## src/rtl/core_pkg.sv

```systemverilog
// Shared core definitions: memory-op encodings, access-sequencer states and
// the captured request record used by the memory stage.
package core_pkg;

    localparam int DMEM_W = 16;

    typedef enum logic [1:0] {
        MEM_NONE = 2'b00,
        MEM_RD   = 2'b01,
        MEM_WR   = 2'b10,
        MEM_RSVD = 2'b11
    } mem_op_t;

    typedef enum logic [1:0] {
        ST_IDLE,
        ST_BEAT0,
        ST_BEAT1,
        ST_DONE
    } acc_state_t;

    typedef struct packed {
        mem_op_t               op;
        logic                  wide;
        logic [2*DMEM_W-1:0]   wrdata;
    } mem_req_t;

    // Only read and write start an access; reserved behaves like none.
    function automatic logic is_access(input mem_op_t op);
        return (op == MEM_RD) || (op == MEM_WR);
    endfunction

endpackage

```

## src/rtl/mem_wait_timer.sv

```systemverilog
// Per-beat wait-state counter; expired fires on the last allowed wait cycle
// so the sequencer leaves the beat exactly MaxWait cycles after entering it.
module mem_wait_timer #(
    parameter int MaxWait = 15
) (
    input  logic clk,
    input  logic rst,
    input  logic clear,
    input  logic count,
    output logic expired
);

    localparam int CW = (MaxWait < 2) ? 1 : $clog2(MaxWait + 1);

    logic [CW-1:0] cnt;

    always_ff @(posedge clk or negedge rst) begin
        if (!rst)
            cnt <= '0;
        else if (clear)
            cnt <= '0;
        else if (count)
            cnt <= cnt + CW'(1);
    end

    assign expired = count && (cnt == CW'(MaxWait - 1));

endmodule

```

## src/rtl/mem_access_ctrl.sv

```systemverilog
// Memory-stage sequencer: splits 32-bit transfers into two 16-bit beats,
// assembles read data for MEM/WB and stalls upstream while an access is live.
module mem_access_ctrl
    import core_pkg::*;
#(
    parameter int AddrWidth = 20,
    parameter int MaxWait   = 15
) (
    input  logic                 clk,
    input  logic                 rst,
    input  logic [1:0]           i_MemOp,
    input  logic                 i_Wide,
    input  logic [AddrWidth-1:0] i_Addr,
    input  logic [31:0]          i_WrData,
    input  logic                 i_MemReady,
    input  logic [DMEM_W-1:0]    i_RdData,
    output logic                 o_MemRd,
    output logic                 o_MemWr,
    output logic [AddrWidth-1:0] o_MemAddr,
    output logic [DMEM_W-1:0]    o_MemWrData,
    output logic [31:0]          o_MemData,
    output logic                 o_WbEnable,
    output logic                 o_Stall,
    output logic                 o_Fault
);

    acc_state_t           state, next_state;
    mem_req_t             req_q;
    logic [AddrWidth-1:0] addr_q;
    logic                 fault_q;
    logic                 in_beat;
    logic                 beat_ok;
    logic                 expired;
    mem_op_t              op_in;

    assign op_in   = mem_op_t'(i_MemOp);
    assign in_beat = (state == ST_BEAT0) || (state == ST_BEAT1);
    assign beat_ok = in_beat && i_MemReady;

    // Counter is held clear outside beats and on each completed beat, so it
    // starts from zero on entry to every beat.
    mem_wait_timer #(.MaxWait(MaxWait)) u_wait (
        .clk     (clk),
        .rst     (rst),
        .clear   (!in_beat || i_MemReady),
        .count   (in_beat && !i_MemReady),
        .expired (expired)
    );

    always_ff @(posedge clk or negedge rst) begin
        if (!rst)
            state <= ST_IDLE;
        else
            state <= next_state;
    end

    always_comb begin
        next_state = state;
        case (state)
            ST_IDLE:  if (is_access(op_in)) next_state = ST_BEAT0;
            ST_BEAT0: begin
                if (i_MemReady)
                    next_state = req_q.wide ? ST_BEAT1 : ST_DONE;
                else if (expired)
                    next_state = ST_DONE;
            end
            ST_BEAT1: if (i_MemReady || expired) next_state = ST_DONE;
            ST_DONE:  next_state = ST_IDLE;
            default:  next_state = ST_IDLE;
        endcase
    end

    // Every output is gated by rst so reset forces them low without waiting
    // for a clock.
    always_comb begin
        o_MemRd     = 1'b0;
        o_MemWr     = 1'b0;
        o_MemAddr   = '0;
        o_MemWrData = '0;
        o_WbEnable  = 1'b0;
        o_Stall     = 1'b0;
        o_Fault     = 1'b0;
        if (rst) begin
            case (state)
                ST_IDLE: begin
                    o_Stall    = is_access(op_in);
                    o_WbEnable = !is_access(op_in);
                end
                ST_BEAT0: begin
                    o_Stall     = 1'b1;
                    o_MemRd     = (req_q.op == MEM_RD);
                    o_MemWr     = (req_q.op == MEM_WR);
                    o_MemAddr   = addr_q;
                    o_MemWrData = req_q.wide ? req_q.wrdata[31:16] : req_q.wrdata[15:0];
                end
                ST_BEAT1: begin
                    o_Stall     = 1'b1;
                    o_MemRd     = (req_q.op == MEM_RD);
                    o_MemWr     = (req_q.op == MEM_WR);
                    o_MemAddr   = addr_q + AddrWidth'(1);
                    o_MemWrData = req_q.wrdata[15:0];
                end
                ST_DONE: begin
                    o_WbEnable = 1'b1;
                    o_Fault    = fault_q;
                end
                default: ;
            endcase
        end
    end

    always_ff @(posedge clk or negedge rst) begin
        if (!rst) begin
            req_q     <= '0;
            addr_q    <= '0;
            o_MemData <= '0;
            fault_q   <= 1'b0;
        end else begin
            if (state == ST_IDLE && is_access(op_in)) begin
                req_q.op     <= op_in;
                req_q.wide   <= i_Wide;
                req_q.wrdata <= i_WrData;
                addr_q       <= i_Addr;
            end

            // Read data only moves on completed read beats; writes and
            // aborted accesses leave the last value in place.
            if (beat_ok && req_q.op == MEM_RD) begin
                if (state == ST_BEAT0) begin
                    if (req_q.wide)
                        o_MemData[31:16] <= i_RdData;
                    else
                        o_MemData <= {16'h0000, i_RdData};
                end else begin
                    o_MemData[15:0] <= i_RdData;
                end
            end

            if (in_beat && !i_MemReady && expired)
                fault_q <= 1'b1;
            else if (state == ST_DONE)
                fault_q <= 1'b0;
        end
    end

endmodule

```

## config.mk

```make
export PLATFORM = asap7
export DESIGN_NAME = mem_access_ctrl
export DESIGN_NICKNAME = d
export VERILOG_FILES = /design/src/rtl/core_pkg.sv /design/src/rtl/mem_wait_timer.sv /design/src/rtl/mem_access_ctrl.sv
export SDC_FILE = /design/constraint.sdc
export NUM_CORES = 1
export LEC_CHECK = 0
export ABC_AREA = 1
export BUFFER_PORTS_ARGS = -buffer_cell BUFx2_ASAP7_75t_R
export CORE_MARGIN = 1.2
export CORE_UTILIZATION = 40
export CORNER = TC
export CTS_BUF_LIST = BUFx8_ASAP7_75t_R
export DETAILED_ROUTE_END_ITERATION = 12
export PLACE_DENSITY = 0.66
export SLEW_MARGIN = 20
export SYNTH_ARGS = -nofsm -noshare
export SYNTH_HDL_FRONTEND = slang
export SYNTH_SLANG_ARGS = --single-unit
```

## constraint.sdc

```tcl
# times in ps, capacitances in fF
create_clock -name clk -period 280 [get_ports clk]
set_input_delay 56 -clock clk [delete_from_list [all_inputs] [get_ports clk]]
set_output_delay 56 -clock clk [all_outputs]
set_load 2 [all_outputs]
```

==> results.md, run 1 <==
- The run finished, with violations left.
- The final reports fail on negative setup slack.
- The clock tree skew after final layout is 3.14 ps.
- The placed wire-length estimate is about 1400 um.
- The portion of synthesized cell area occupied by the leading cell type is 46.6%.
- The average routed wire per standard cell is around 1.8 um.
- The synthesized netlist cell count is roughly 560.
- Setup violations remaining at the end of the flow were counted as between 90 and 100.
- The worst supply voltage drop on vdd is just over 6 mV.
- After synthesis, the mean cell area works out to 0.136 um2.
- The number of pins exceeding their max-slew limit in the final report was 0.
- The total number of clock tree sinks is 94.
- The global-route wire length before repair is roughly 2800 um.
- The global placer's final weighted congestion is 0.543.
- The number of top-level design ports is 147.
- The time the final worst path needs with I/O delays and setup is 348 ps.
- The count of input and output buffers is 146.
- Along the worst path, the maximum fanout reaches 6.
- For this run, the slowest stage of the critical path takes 72 ps.
- The later pin in the worst-skew pair is clocked with a latency of roughly 55 ps.
- The async set-reset flop share out of synthesis is between 90% and 100%.
- The post-detailed-route DRC marker count is 0.
- The most frequent cell after synthesis is INVx1_ASAP7_75t_R.
- Across every metal layer, demand over resource in global routing totals under 10%.
- The pre-CTS worst setup slack is -17.0 ps.
- The layout has 1003 filler cells.
- The H-tree was split into 3 levels.
- The power consumption is 2.71 mW.
- For this run, the number of Yosys warnings is 1.
- The post-placement cell count is 941.
- The number of hold violations in the final report is 0.
- In the post-synthesis netlist, the biggest area contributors are DFFASRHQNx1_ASAP7_75t_R 47%, NAND2x1_ASAP7_75t_R 8.9%, NOR2x1_ASAP7_75t_R 8.5%.
- The longest clock path from root to sink contains 2 buffers.
- The die covers 263 um2.
- Counting flops and latches in the post-synthesis netlist gives 94.
- Entering global routing, the biggest net connects 49 pins.
- The count of different cell masters after synthesis is 30.
- For the pin with the worst max-slew slack, the measured transition is 158 ps.
- Timing would allow up to 2870 MHz.
- After floorplanning, the core was sized to cover 186 um2.
- The commonest cells after synthesis are 105 x INVx1_ASAP7_75t_R, 94 x DFFASRHQNx1_ASAP7_75t_R, 78 x NAND2x1_ASAP7_75t_R, 74 x NOR2x1_ASAP7_75t_R, 58 x OA21x2_ASAP7_75t_R.
- Max-cap violations in this run came to 0.
- Setup repair after global routing could not meet its margin everywhere.
- 0 antenna diodes ended up in the layout.
- The antenna violation net count after detailed routing is 0.
- The count of cells in the finished layout, fillers not included, comes to 983.
- In this run the horizontal extent of the chip is ~16 um.
- STA puts the critical path data required time at 224 ps.
- The initial utilization of the core area, before any placement, comes to 41.2%.
- The fraction of final layout cells sized beyond drive strength 1 is a little over two fifths.
- The floorplan has 50 rows.
- The most used flip-flop cell after synthesis is DFFASRHQNx1_ASAP7_75t_R.
- The library cell with the largest summed area after synthesis is DFFASRHQNx1_ASAP7_75t_R.
- The min-delay analysis places its worst path in the category primary input to async pin.
- The root buffer cell chosen for the clock tree is BUFx8_ASAP7_75t_R.
- The synthesis-to-layout area growth is 42.7%.
- The total wirelength of the detailed-routed design is 1760 um.
- The share of the clock period used by the worst path after layout is 124%.
- The clock slew at the register clock pins of the worst setup and hold paths is 18 ps.
- The data arrival time of the critical path is approximately 300 ps.
- The signal on the critical path passes through INVx3 > NAND2x2 > AO21x2 > INVx4 > BUFx3 > AND3x4 > BUFx2.
- The sequential fraction of the synthesis area is 46.6%.
- The power per standard cell area is 24900 nW/um2.
- The slowest stage of the critical path is the DFFASRHQNx1_ASAP7_75t_R cell.
- The worst setup path category is register to output pin.
- In this run the static leakage power is around 85 nW.
- The ratio of routed vias to standard cells is 5.99.
- The element type at the critical path end is an output pin.
- The die is ~16 um tall.
- The normalized max-slew margin is 50.8%.
- The number of clock buffers inserted by TritonCTS is 9.
- TritonCTS built the clock tree.
- The post-synth design cell area is between 70 and 80 um2.
- The via count of the first global-routing pass was 5635.
- The minimum setup slack in the final design is -68.5 ps.
- The routed layout has ~5900 vias.
- The first detailed-routing pass ran for 3 iterations.
- The detailed router finished its first iteration with 117 violations.
- The final layout contains 952 nets.
- For this run the aggregate overflow at the end of global routing stands at 0.
- The kind of launch point of the worst setup path is a register.
worst paths after layout:
path,slack [ps],depth (start not counted),to,from
setup / recovery,-68,7,o_MemWr,state[0]$_DFFE_PN0P_
hold / removal,12,2,state[0]$_DFFE_PN0P_,rst
setup reg to reg,-20,10,req_q[26]$_DFFE_PN0P_,state[0]$_DFFE_PN0P_
hold reg to reg,55,1,o_MemData[22]$_DFFE_PN0P_,o_MemData[22]$_DFFE_PN0P_
max in group asynchronous,149,3,o_MemData[9]$_DFFE_PN0P_,rst
min in group clk,22,2,addr_q[9]$_DFFE_PN0P_,i_Addr[9]
flip-flops by register name, summed over array words and instances, names as in the netlist:
register,flops
fault_q,1
u_wait.cnt,4
addr_q,20
state,2
o_MemData,32
req_q,35
through the flow:
stage               hold slack [ps]  TNS (ps)  cell area, um2  util (%)
finish                         11.9     -3390             109      58.7
global route                   12.8     -4202             109      58.7
CTS                            12.8     -2689             106      56.8
detailed placement             55.9      -672             100      53.8
global placement               56.0      -546             100      53.8
floorplan                      34.8      -181            82.4         -
area by class of cell:
class                   instances  area (um2)  share of cell area, %
repair buffers                238        22.5                   20.6
inverters                     108        4.84                   4.43
multi-input cells             333        36.9                   33.8
tie cells                      94        4.11                   3.77
clock inverters                 7       0.787                  0.721
well taps                     100        2.92                   2.67
flip-flops and latches         94        35.6                   32.6
clock buffers                   9        1.57                   1.44
worst max-delay path, delay by kind of cell (launching register included):
family          cells  cell delay (ps)
simple gates        2               42
flops               1               72
buf+inv             4               88
compound gates      1               32
power by group:
| part | switching (mW) | leakage, nW | internal [mW] |
|---|---|---|---|
| registers | 0.134 | 16.9 | 0.658 |
| clock network | 0.148 | 2.80 | 0.121 |
| logic | 0.808 | 65.7 | 0.845 |
cells in the final DEF (no fill, tap or decap), types with 6 or more instances in the layout:
master and instances:
BUFx2_ASAP7_75t_R 109, INVx1_ASAP7_75t_R 104, DFFASRHQNx1_ASAP7_75t_R 94, TIEHIx1_ASAP7_75t_R 94, BUFx3_ASAP7_75t_R 88, NAND2x1_ASAP7_75t_R 67, OA21x2_ASAP7_75t_R 58, NOR2x1_ASAP7_75t_R 55
BUFx6f_ASAP7_75t_R 30, NOR2x2_ASAP7_75t_R 21, AOI22x1_ASAP7_75t_R 16, OAI22x1_ASAP7_75t_R 16, AO21x1_ASAP7_75t_R 15, NAND2x2_ASAP7_75t_R 13, AO21x2_ASAP7_75t_R 12, BUFx8_ASAP7_75t_R 9
AND3x1_ASAP7_75t_R 8, NAND3x1_ASAP7_75t_R 8, AND2x2_ASAP7_75t_R 8, OAI21x1_ASAP7_75t_R 8, AND3x4_ASAP7_75t_R 8, BUFx12f_ASAP7_75t_R 8, AOI21x1_ASAP7_75t_R 6
layer usage:
layer / routed length (um) / part of all wire (%) / track usage, %
M7: 0 / 0 / 0
M4: 173 / 9.8 / 2.92
M2: 651 / 37 / 17.8
M6: 0 / 0 / 0
M3: 865 / 49 / 16.6
M5: 69 / 3.9 / 2.49
cell families (layout without fill, tap and decap cells):
| family | Yosys count | count (layout) | share of synthesized area [%] |
|---|---|---|---|
| other cells | 1 | 94 | 0.0572 |
| flops | 94 | 94 | 46.6 |
| simple gates | 197 | 197 | 24.1 |
| xor+xnor | 1 | 1 | 0.210 |
| compound gates | 135 | 135 | 19.9 |
| buf+inv | 133 | 362 | 9.22 |
timing repair:
| action | 4_1_cts | 5_1_grt |
|---|---|---|
| pin swaps | 22 | 6 |
| setup endpoints to repair | 93 | 66 |
| hold buffers | 0 | 0 |
| gates resized for setup | 76 | 40 |
| gates cloned | 2 | 3 |
| setup buffers | 9 | 15 |
Note: power is estimated with default switching activity, not from simulation.
==> run 2: changes to the inputs <==
Settings changed: SYNTH_HIERARCHICAL from default to 1, SYNTH_MINIMUM_KEEP_SIZE from default to 0.
==> run 2 against run 1 <==
Net effect: the run still ends with negative setup slack unresolved; routed wire length grew 6.6%; clock skew grew 0.61 ps; via count grew 0.31%; first-iteration DRC count grew 16%; cell area shrank 2.1%; clock-buffer cell count grew 1; critical endpoint is now o_MemWrData[1]; total power shrank 7.8%; largest cell class unchanged; setup slack lost 11 ps; core utilization shrank 1.2 points; synthesized area grew 0.38%; cell count shrank 2.1%.
==> results.md, run 2 <==
- The placed wire-length estimate is 1410 um (+3.2%).
- The die area was 264 um2 (+0.32%).
- The number of flip-flops in the largest register is 35 (unchanged).
- The power consumption is 2.50 mW (-7.8%).
- The area of the placeable core is 186 um2 (unchanged).
- The ratio of routed vias to standard cells is 6.14 (+2.5%).
- The fraction of final layout cells sized beyond drive strength 1 is 41.8% (-1.7 points).
- The synthesized netlist cell count is 562 (+0.18%).
- The number of hold violations in the final report came to 0 (unchanged).
- The required time of the worst setup path is 224 ps (about the same).
- Setup repair after global routing could not meet its margin everywhere.
- The async set-reset flop share out of synthesis is 100% (unchanged).
- The kind of cell with the highest combined delay along the critical path is flip-flops.
- The worst setup path is launched from a register.
- The count of different cell masters after synthesis is 32 (+6.7%).
- The number of clock buffers inserted by TritonCTS is 9 (unchanged).
- The sum of negative setup slack is -2935 ps (+455 ps).
- The buffer and inverter count on the worst path is 3 (-1).
- The register bit total from synthesis is 94 (unchanged).
- In the final layout, the registers with the most flip-flops are req_q x35, o_MemData x32, addr_q x20.
- The number of pins exceeding their max-slew limit in the final report was 0 (unchanged).
- TritonCTS built the clock tree.
- The clock tree skew after final layout is 3.75 ps (+0.607 ps).
- The number of top-level design ports is 147 (unchanged).
- Summed over all instances, the cell type with the most area after synthesis is DFFASRHQNx1_ASAP7_75t_R.
- The normalized max-slew margin is 50.8% (about the same).
- The number of buffers between clock root and the deepest sink is 2 (unchanged).
- By area the synthesized netlist is led by DFFASRHQNx1_ASAP7_75t_R 46%, NOR2x1_ASAP7_75t_R 8.7%, AO21x1_ASAP7_75t_R 6.7%.
- The iteration-0 DRC count of the detailed router is 136 (+16%).
- The sequential fraction of the synthesis area was 46.4% (-0.18 points).
- The power per standard cell area is 23400 nW/um2 (-5.9%).
- The total number of clock tree sinks is 94 (unchanged).
- The net count reported at finish was 931 (-2.2%).
- The via count of the first global-routing pass is 5745 (+2.0%).
- The library cell used most frequently in the layout, excluding fill and tap cells, is BUFx2_ASAP7_75t_R.
- The overall track demand over capacity in global routing was 8.53% (+0.38 points).
- Walking the worst path, the cells encountered are INVx2 > NAND2x2 > NAND2x2 > AO21x2 > BUFx6f > NOR2x1 > OA21x2 > BUFx6f.
- The worst setup path category is register to output pin.
- The commonest cells after synthesis are 94 x DFFASRHQNx1_ASAP7_75t_R, 88 x INVx1_ASAP7_75t_R, 76 x NOR2x1_ASAP7_75t_R, 59 x AO21x1_ASAP7_75t_R, 50 x AND2x2_ASAP7_75t_R.
- Compared with the post-synthesis result, the final layout area differs by 39.2%.
- The worst supply voltage drop on vdd is 5.62 mV (-9.7%).
- The global placer's final weighted congestion was 0.552 (+1.7%).
- The global route total overflow is 0 (unchanged).
- The final non-filler cell area is 107 um2 (-2.1%).
- The site row count is 50 (unchanged).
- The final-report setup violation count is 58 (-41%).
- The run finished, with violations left.
- The root buffer cell is BUFx8_ASAP7_75t_R.
- The maximum single-stage delay on the critical path is 77 ps (+5 ps).
- The minimum setup slack in the final design is -79.5 ps (-11.0 ps).
- The die boundary width is 16.3 um (+0.16%).
- The maximum frequency from static timing analysis is 2780 MHz (-3.1%).
- The number of detailed-route iterations in the first pass is 3 (unchanged).
- The starting density of the core was 41.3% (+0.16 points).
- The global-route wire length before repair came to 2920 um (+4.4%).
- The logic depth of the worst register-to-register path is 12 (+2).
- The placed standard-cell area is 97.3 um2 (-2.7%).
- The time the final worst path needs with I/O delays and setup was 360 ps (+11.0 ps).
- The pin slew with the least headroom to its limit came to 157 ps (-0.0234 ps).
- The maximum fanout along the worst path is 6 (unchanged).
- The final-layout worst hold slack is 17.1 ps (+5.22 ps).
- The standard cell with the maximum stage delay on the critical path is DFFASRHQNx1_ASAP7_75t_R.
- The logic depth of the worst path, buffers included is 8 (+1).
- The largest net degree at the start of global routing is 63 (+29%).
- The total vias in the final route is 5909 (+0.31%).
- The count of inserted antenna diode cells came to 0 (unchanged).
- The post-detailed-route DRC marker count is 0 (unchanged).
- The top register by number of flip-flops is req_q.
- The leakage power is 83.3 nW (-2.5%).
- The class of the tightest hold or removal check is primary input to async pin.
- The final reports fail on negative setup slack.
- The clock latency reported for the late side of the worst-skew pair is 55 ps (about the same).
- The most frequent cell after synthesis is DFFASRHQNx1_ASAP7_75t_R.
- The total wirelength of the detailed-routed design was 1880 um (+6.6%).
- The share of the clock period used by the worst path after layout is 128% (+3.9 points).
- The average routed wire per standard cell is 1.95 um (+9.0%).
- The antenna violation net count after detailed routing is 0 (unchanged).
- The die outline height was 16.3 um (+0.16%).
- The mean instance size in the synthesized netlist is 0.137 um2 (+0.20%).
- The element type at the critical path end is an output pin.
- The number of warnings issued by yosys came to 33 (+32).
- The clock slew at the register clock pins of the worst setup and hold paths is 20 ps (about the same).
- The most used flip-flop cell after synthesis is DFFASRHQNx1_ASAP7_75t_R.
- The portion of synthesized cell area occupied by the leading cell type was 46.4% (-0.18 points).
- The data arrival time of the critical path is 304 ps (+11 ps).
- The H-tree depth is 3 (unchanged).
- The top cell types in the final layout, fill and taps aside, are 107 x BUFx2_ASAP7_75t_R, 94 x DFFASRHQNx1_ASAP7_75t_R, 94 x TIEHIx1_ASAP7_75t_R, 83 x INVx1_ASAP7_75t_R, 70 x BUFx3_ASAP7_75t_R.
- The post-synth design cell area came to 76.8 um2 (+0.38%).
- The number of max-capacitance violations reported is 0 (unchanged).
- The count of input and output buffers is 146 (unchanged).
==> run 2: cell count changes in the layout (fill, tap and decap cells not counted), sizes merged, moves of 4 or more <==
cell	before	now
AND2	10	51
AND3	16	12
AO21	27	59
AOI22	16	0
BUF	247	230
INV	114	100
NAND2	80	37
OA21	58	18
OAI21	8	43
==> run 2: layer usage <==
layer / global-route usage (%) / up-vias / wire length (um)
M6: 0 / 0 / 0
M2: 19.1 / 3223 / 693
M3: 16.6 / 358 / 894
M1: - / 2254 / -
M4: 3.32 / 74 / 210
M7: 0 / - / 0
M5: 2.82 / 0 / 79
==> run 2: repair_timing <==
item / 4_1_cts / 5_1_grt
pin swaps: 43 / 21
resized for setup: 95 / 36
setup buffers: 9 / 9
setup endpoints to repair: 53 / 73
gates cloned: 2 / 3
hold buffers: 0 / 0
==> run 2: worst paths after layout <==
kind	startpoint	end	slack [ps]
max	state[1]$_DFFE_PN0P_	o_MemWrData[1]	-80
min	rst	req_q[32]$_DFFE_PN0P_	17
max reg2reg	state[0]$_DFFE_PN0P_	state[1]$_DFFE_PN0P_	-32
min reg2reg	o_MemData[19]$_DFFE_PN0P_	o_MemData[19]$_DFFE_PN0P_	55
max in group asynchronous	rst	req_q[29]$_DFFE_PN0P_	156
min in group clk	i_WrData[25]	req_q[25]$_DFFE_PN0P_	19
==> run 2: final cells by class <==
type | count | area [um2]
clock buffers | 10 | 1.75
clock inverters | 6 | 0.744
fillers | 968 | 79.0
inverters | 95 | 4.52
multi-input cells | 343 | 36.3
flip-flops and latches | 94 | 35.6
well taps | 100 | 2.92
tie cells | 94 | 4.11
repair buffers | 220 | 20.9
==> run 2: stage by stage <==
stage	setup slack, ps	utilization [%]	cells
after floorplan	-12.5	-	654
after global placement	-10.3	52.3	924
after detailed placement	-15.7	52.3	924
after CTS	-74.5	55.9	951
after global routing	-91.9	57.5	962
final	-79.5	57.5	962
==> run 2: kinds of logic after synthesis <==
family                 Yosys count  share of synthesized area (%)
other                            2                          0.114
AND/OR/NAND/NOR                194                           23.7
AO/OA/AOI/OAI                  148                           20.5
XOR/XNOR                         1                          0.209
flip-flops                      94                           46.4
buffers and inverters          123                           9.05
==> run 2: power breakdown <==
part,internal (mW),switching (mW)
Clock,0.132,0.152
Combinational,0.722,0.723
Sequential,0.636,0.136
==> run 3: changes to the inputs <==
Settings changed: SKIP_CTS_REPAIR_TIMING from default to 1.
==> run 3 against run 2 <==
Net effect: the flow still finishes with violations (negative setup slack); worst hold slack better by 0.13 ps; first-iteration DRC count down 11%; global-route usage fell by 0.27 points; non-clock buffer count shrank 6; sequential cell count did not move; via count is 1.9% lower; cell area down 2.2%; sequential power down 0.6%; total power down 2.8%; core utilization decreased by 1.3 points; setup slack gained 4.5 ps; clock-buffer cell count did not move; highest routed layer unchanged.
==> results.md, run 3 (same netlist as run 2, synthesis figures left out) <==
- The count of input and output buffers is 146 (unchanged).
- The number of top-level design ports is 147 (unchanged).
- The clock tree skew after final layout is 3.44 ps (-0.312 ps).
- The post-detailed-route DRC marker count is 0 (unchanged).
- In the layout the commonest cells are 110 x BUFx2_ASAP7_75t_R, 94 x DFFASRHQNx1_ASAP7_75t_R, 94 x TIEHIx1_ASAP7_75t_R, 83 x INVx1_ASAP7_75t_R, 73 x BUFx3_ASAP7_75t_R.
- The count of inserted antenna diode cells is 0 (unchanged).
- The CTS tree is built.
- The minimum setup slack in the final design is -75.0 ps (+4.50 ps).
- The start of the worst register-to-register path is state[0]$_DFFE_PN0P_.
- The proportion of total power due to net switching came to 40.5% (about the same).
- Ranked by flip-flop count, first place goes to req_q.
- CTS placed an instance of BUFx8_ASAP7_75t_R at the clock tree root.
- The antenna violation net count after detailed routing is 0 (unchanged).
- The share of the clock period used by the worst path after layout was 127% (-1.6 points).
- The starting density of the core is 41.3% (unchanged).
- The iteration-0 DRC count of the detailed router came to 121 (-11%).
- The average routed wire per standard cell is 1.90 um (-2.4%).
- The placed wire-length estimate was 1410 um (unchanged).
- The total number of clock tree sinks is 94 (unchanged).
- The clock share of power is 11.7% (+0.3 points).
- The total net switching power was 983 uW (-2.7%).
- The number of detailed-route iterations in the first pass was 3 (unchanged).
- The pin slew with the least headroom to its limit was 153 ps (-4.95 ps).
- The clock latency reported for the late side of the worst-skew pair is 55 ps (about the same).
- The share of the core filled with cells in the final layout is 56.3% (-1.3 points).
- The H-tree depth is 3 (unchanged).
- The worst setup path is of the register to output pin kind.
- The number of pins exceeding their max-slew limit in the final report is 0 (unchanged).
- The multi-input logic area is 35.8 um2 (-1.4%).
- The number of flip-flops in the largest register came to 35 (unchanged).
- The power per standard cell area is 23200 nW/um2 (-0.66%).
- The final-report setup violation count is 52 (-10%).
- The total vias in the final route is 5795 (-1.9%).
- Setup repair after global routing could not meet its margin everywhere.
- The maximum single-stage delay on the critical path is 63 ps (-14 ps).
- The global-route wire length before repair came to 2840 um (-2.8%).
- The number of fillers in the final layout was 984 (+1.7%).
- The sum of M3 wire segment lengths after detailed routing was 855 um (-4.4%).
- The power consumption was 2.43 mW (-2.8%).
- The number of max-capacitance violations reported was 0 (unchanged).
- The critical path goes through BUFx6f > BUFx4f > NAND3x2 > BUFx6f > NOR2x2 > NAND2x1 > NAND2x1 > AOI21x1 > BUFx2.
- The critical path starts at state[0]$_DFFE_PN0P_.
- The sum of M4 wire segment lengths after detailed routing came to 207 um (-1.4%).
- The clock slew at the register clock pins of the worst setup and hold paths was 19 ps (about the same).
- The site row count was 50 (unchanged).
- The time the final worst path needs with I/O delays and setup was 355 ps (-4.50 ps).
- The normalized max-slew margin is 52.3% (+1.5 points).
- The fraction of final layout cells sized beyond drive strength 1 was 40.3% (-1.5 points).
- The routed length on M2 is 680 um (-1.9%).
- The largest net degree at the start of global routing is 63 (unchanged).
- The final reports fail on negative setup slack.
- The critical path ends at o_MemAddr[6].
- The worst supply voltage drop on vdd was 5.33 mV (-5.0%).
- The logic depth of the worst register-to-register path is 12 (unchanged).
- The area of the placeable core is 186 um2 (unchanged).
- The data arrival time of the critical path was 299 ps (-5 ps).
- The ratio of routed vias to standard cells came to 6.06 (-1.3%).
- The number of clock buffers inserted by TritonCTS is 9 (unchanged).
- The leakage power is 78.5 nW (-5.8%).
- The number of buffers between clock root and the deepest sink came to 2 (unchanged).
- The net count reported at finish is 925 (-0.64%).
- Among all stages on the critical path, the largest delay is contributed by DFFASRHQNx1_ASAP7_75t_R.
- The power share of the sequential group is 31.6% (+0.7 points).
- The element type at the critical path end is an output pin.
- The internal power is 1.45 mW (-2.9%).
- The number of hold violations in the final report was 0 (unchanged).
- The overall track demand over capacity in global routing is 8.27% (-0.27 points).
- The library cell used most frequently in the layout, excluding fill and tap cells, is BUFx2_ASAP7_75t_R.
- The worst setup path is launched from a register.
- The maximum fanout along the worst path is 5 (-1).
- The slack of the worst reg-to-reg path is -29 ps (+3 ps).
- The tightest min-delay check is of the primary input to async pin type.
- The global placer's final weighted congestion came to 0.552 (unchanged).
- The die area came to 264 um2 (unchanged).
- The destination of the worst register-to-register timing path is state[1]$_DFFE_PN0P_.
- The relative contribution of combinational cells to total power is 56.8% (-1.0 points).
- The total area of sequential cells is 35.6 um2 (unchanged).
- The required time of the worst setup path is 224 ps (about the same).
- The largest registers in the layout are req_q x35, o_MemData x32, addr_q x20.
- The synthesis-to-layout area growth is 36.1%.
- The via count of the first global-routing pass is 5656 (-1.5%).
- The total wirelength of the detailed-routed design is 1820 um (-3.0%).
- The die boundary width is 16.3 um (unchanged).
- The die outline height was 16.3 um (unchanged).
- The run finished, with violations left.
- The global route total overflow was 0 (unchanged).
- The maximum frequency from static timing analysis was 2820 MHz (+1.3%).
run 3: power by group through the flow:
stage,registers (mW),logic [mW],clock network [mW]
after floorplan,0.769,0.919,0
after global routing,0.780,1.45,0.300
after detailed placement,0.777,1.23,0
final,0.767,1.38,0.283
after global placement,0.775,1.21,0
after CTS,0.767,1.23,0.288
run 3: layout make-up:
cell class / count / share of cell area, %
multi-input combinational: 343 / 34.2
sequential: 94 / 34.1
timing repair buffer: 214 / 18.3
inverter: 95 / 4.31
tie: 94 / 3.93
tap: 100 / 2.79
clock buffer: 10 / 1.67
clock inverter: 6 / 0.711
run 3: per-layer routing:
layer | track usage (%) | share of wire (%) | up-vias
M7 | 0 | 0 | -
M6 | 0 | 0 | 0
M5 | 2.79 | 4.2 | 0
M4 | 3.31 | 11 | 74
M3 | 15.9 | 47 | 350
M2 | 18.6 | 37 | 3129
M1 | - | - | 2242
run 3: worst min path at each step:
| stage | startpoint | end | slack, ps |
|---|---|---|---|
| 3_3_place_gp | o_MemData[20]$_DFFE_PN0P_ | o_MemData[20]$_DFFE_PN0P_ | 56 |
| 2_1_floorplan | rst | addr_q[0]$_DFFE_PN0P_ | 35 |
| 6_report | rst | req_q[32]$_DFFE_PN0P_ | 17 |
| 5_1_grt | rst | req_q[32]$_DFFE_PN0P_ | 16 |
| 4_1_cts | i_Addr[18] | addr_q[18]$_DFFE_PN0P_ | 17 |
| 3_5_place_dp | o_MemData[19]$_DFFE_PN0P_ | o_MemData[19]$_DFFE_PN0P_ | 56 |
run 3: critical path, delay by kind of cell (launching register included):
| family | cells | cell delay, ps |
|---|---|---|
| compound gates | 1 | 14 |
| flops | 1 | 63 |
| simple gates | 4 | 66 |
| buf+inv | 4 | 97 |
run 3: through the flow:
step | area (um2) | cells | setup TNS [ps] | worst slack [ps] | hold slack (ps)
after global placement | 97.3 | 924 | -181 | -10.3 | 56.0
after floorplan | 81.5 | 654 | -184 | -12.5 | 34.8
after global routing | 105 | 956 | -3366 | -86.5 | 16.1
after CTS | 99.8 | 940 | -2842 | -82.0 | 17.1
final | 105 | 956 | -2753 | -75.0 | 17.2
after detailed placement | 97.3 | 924 | -306 | -15.7 | 55.9
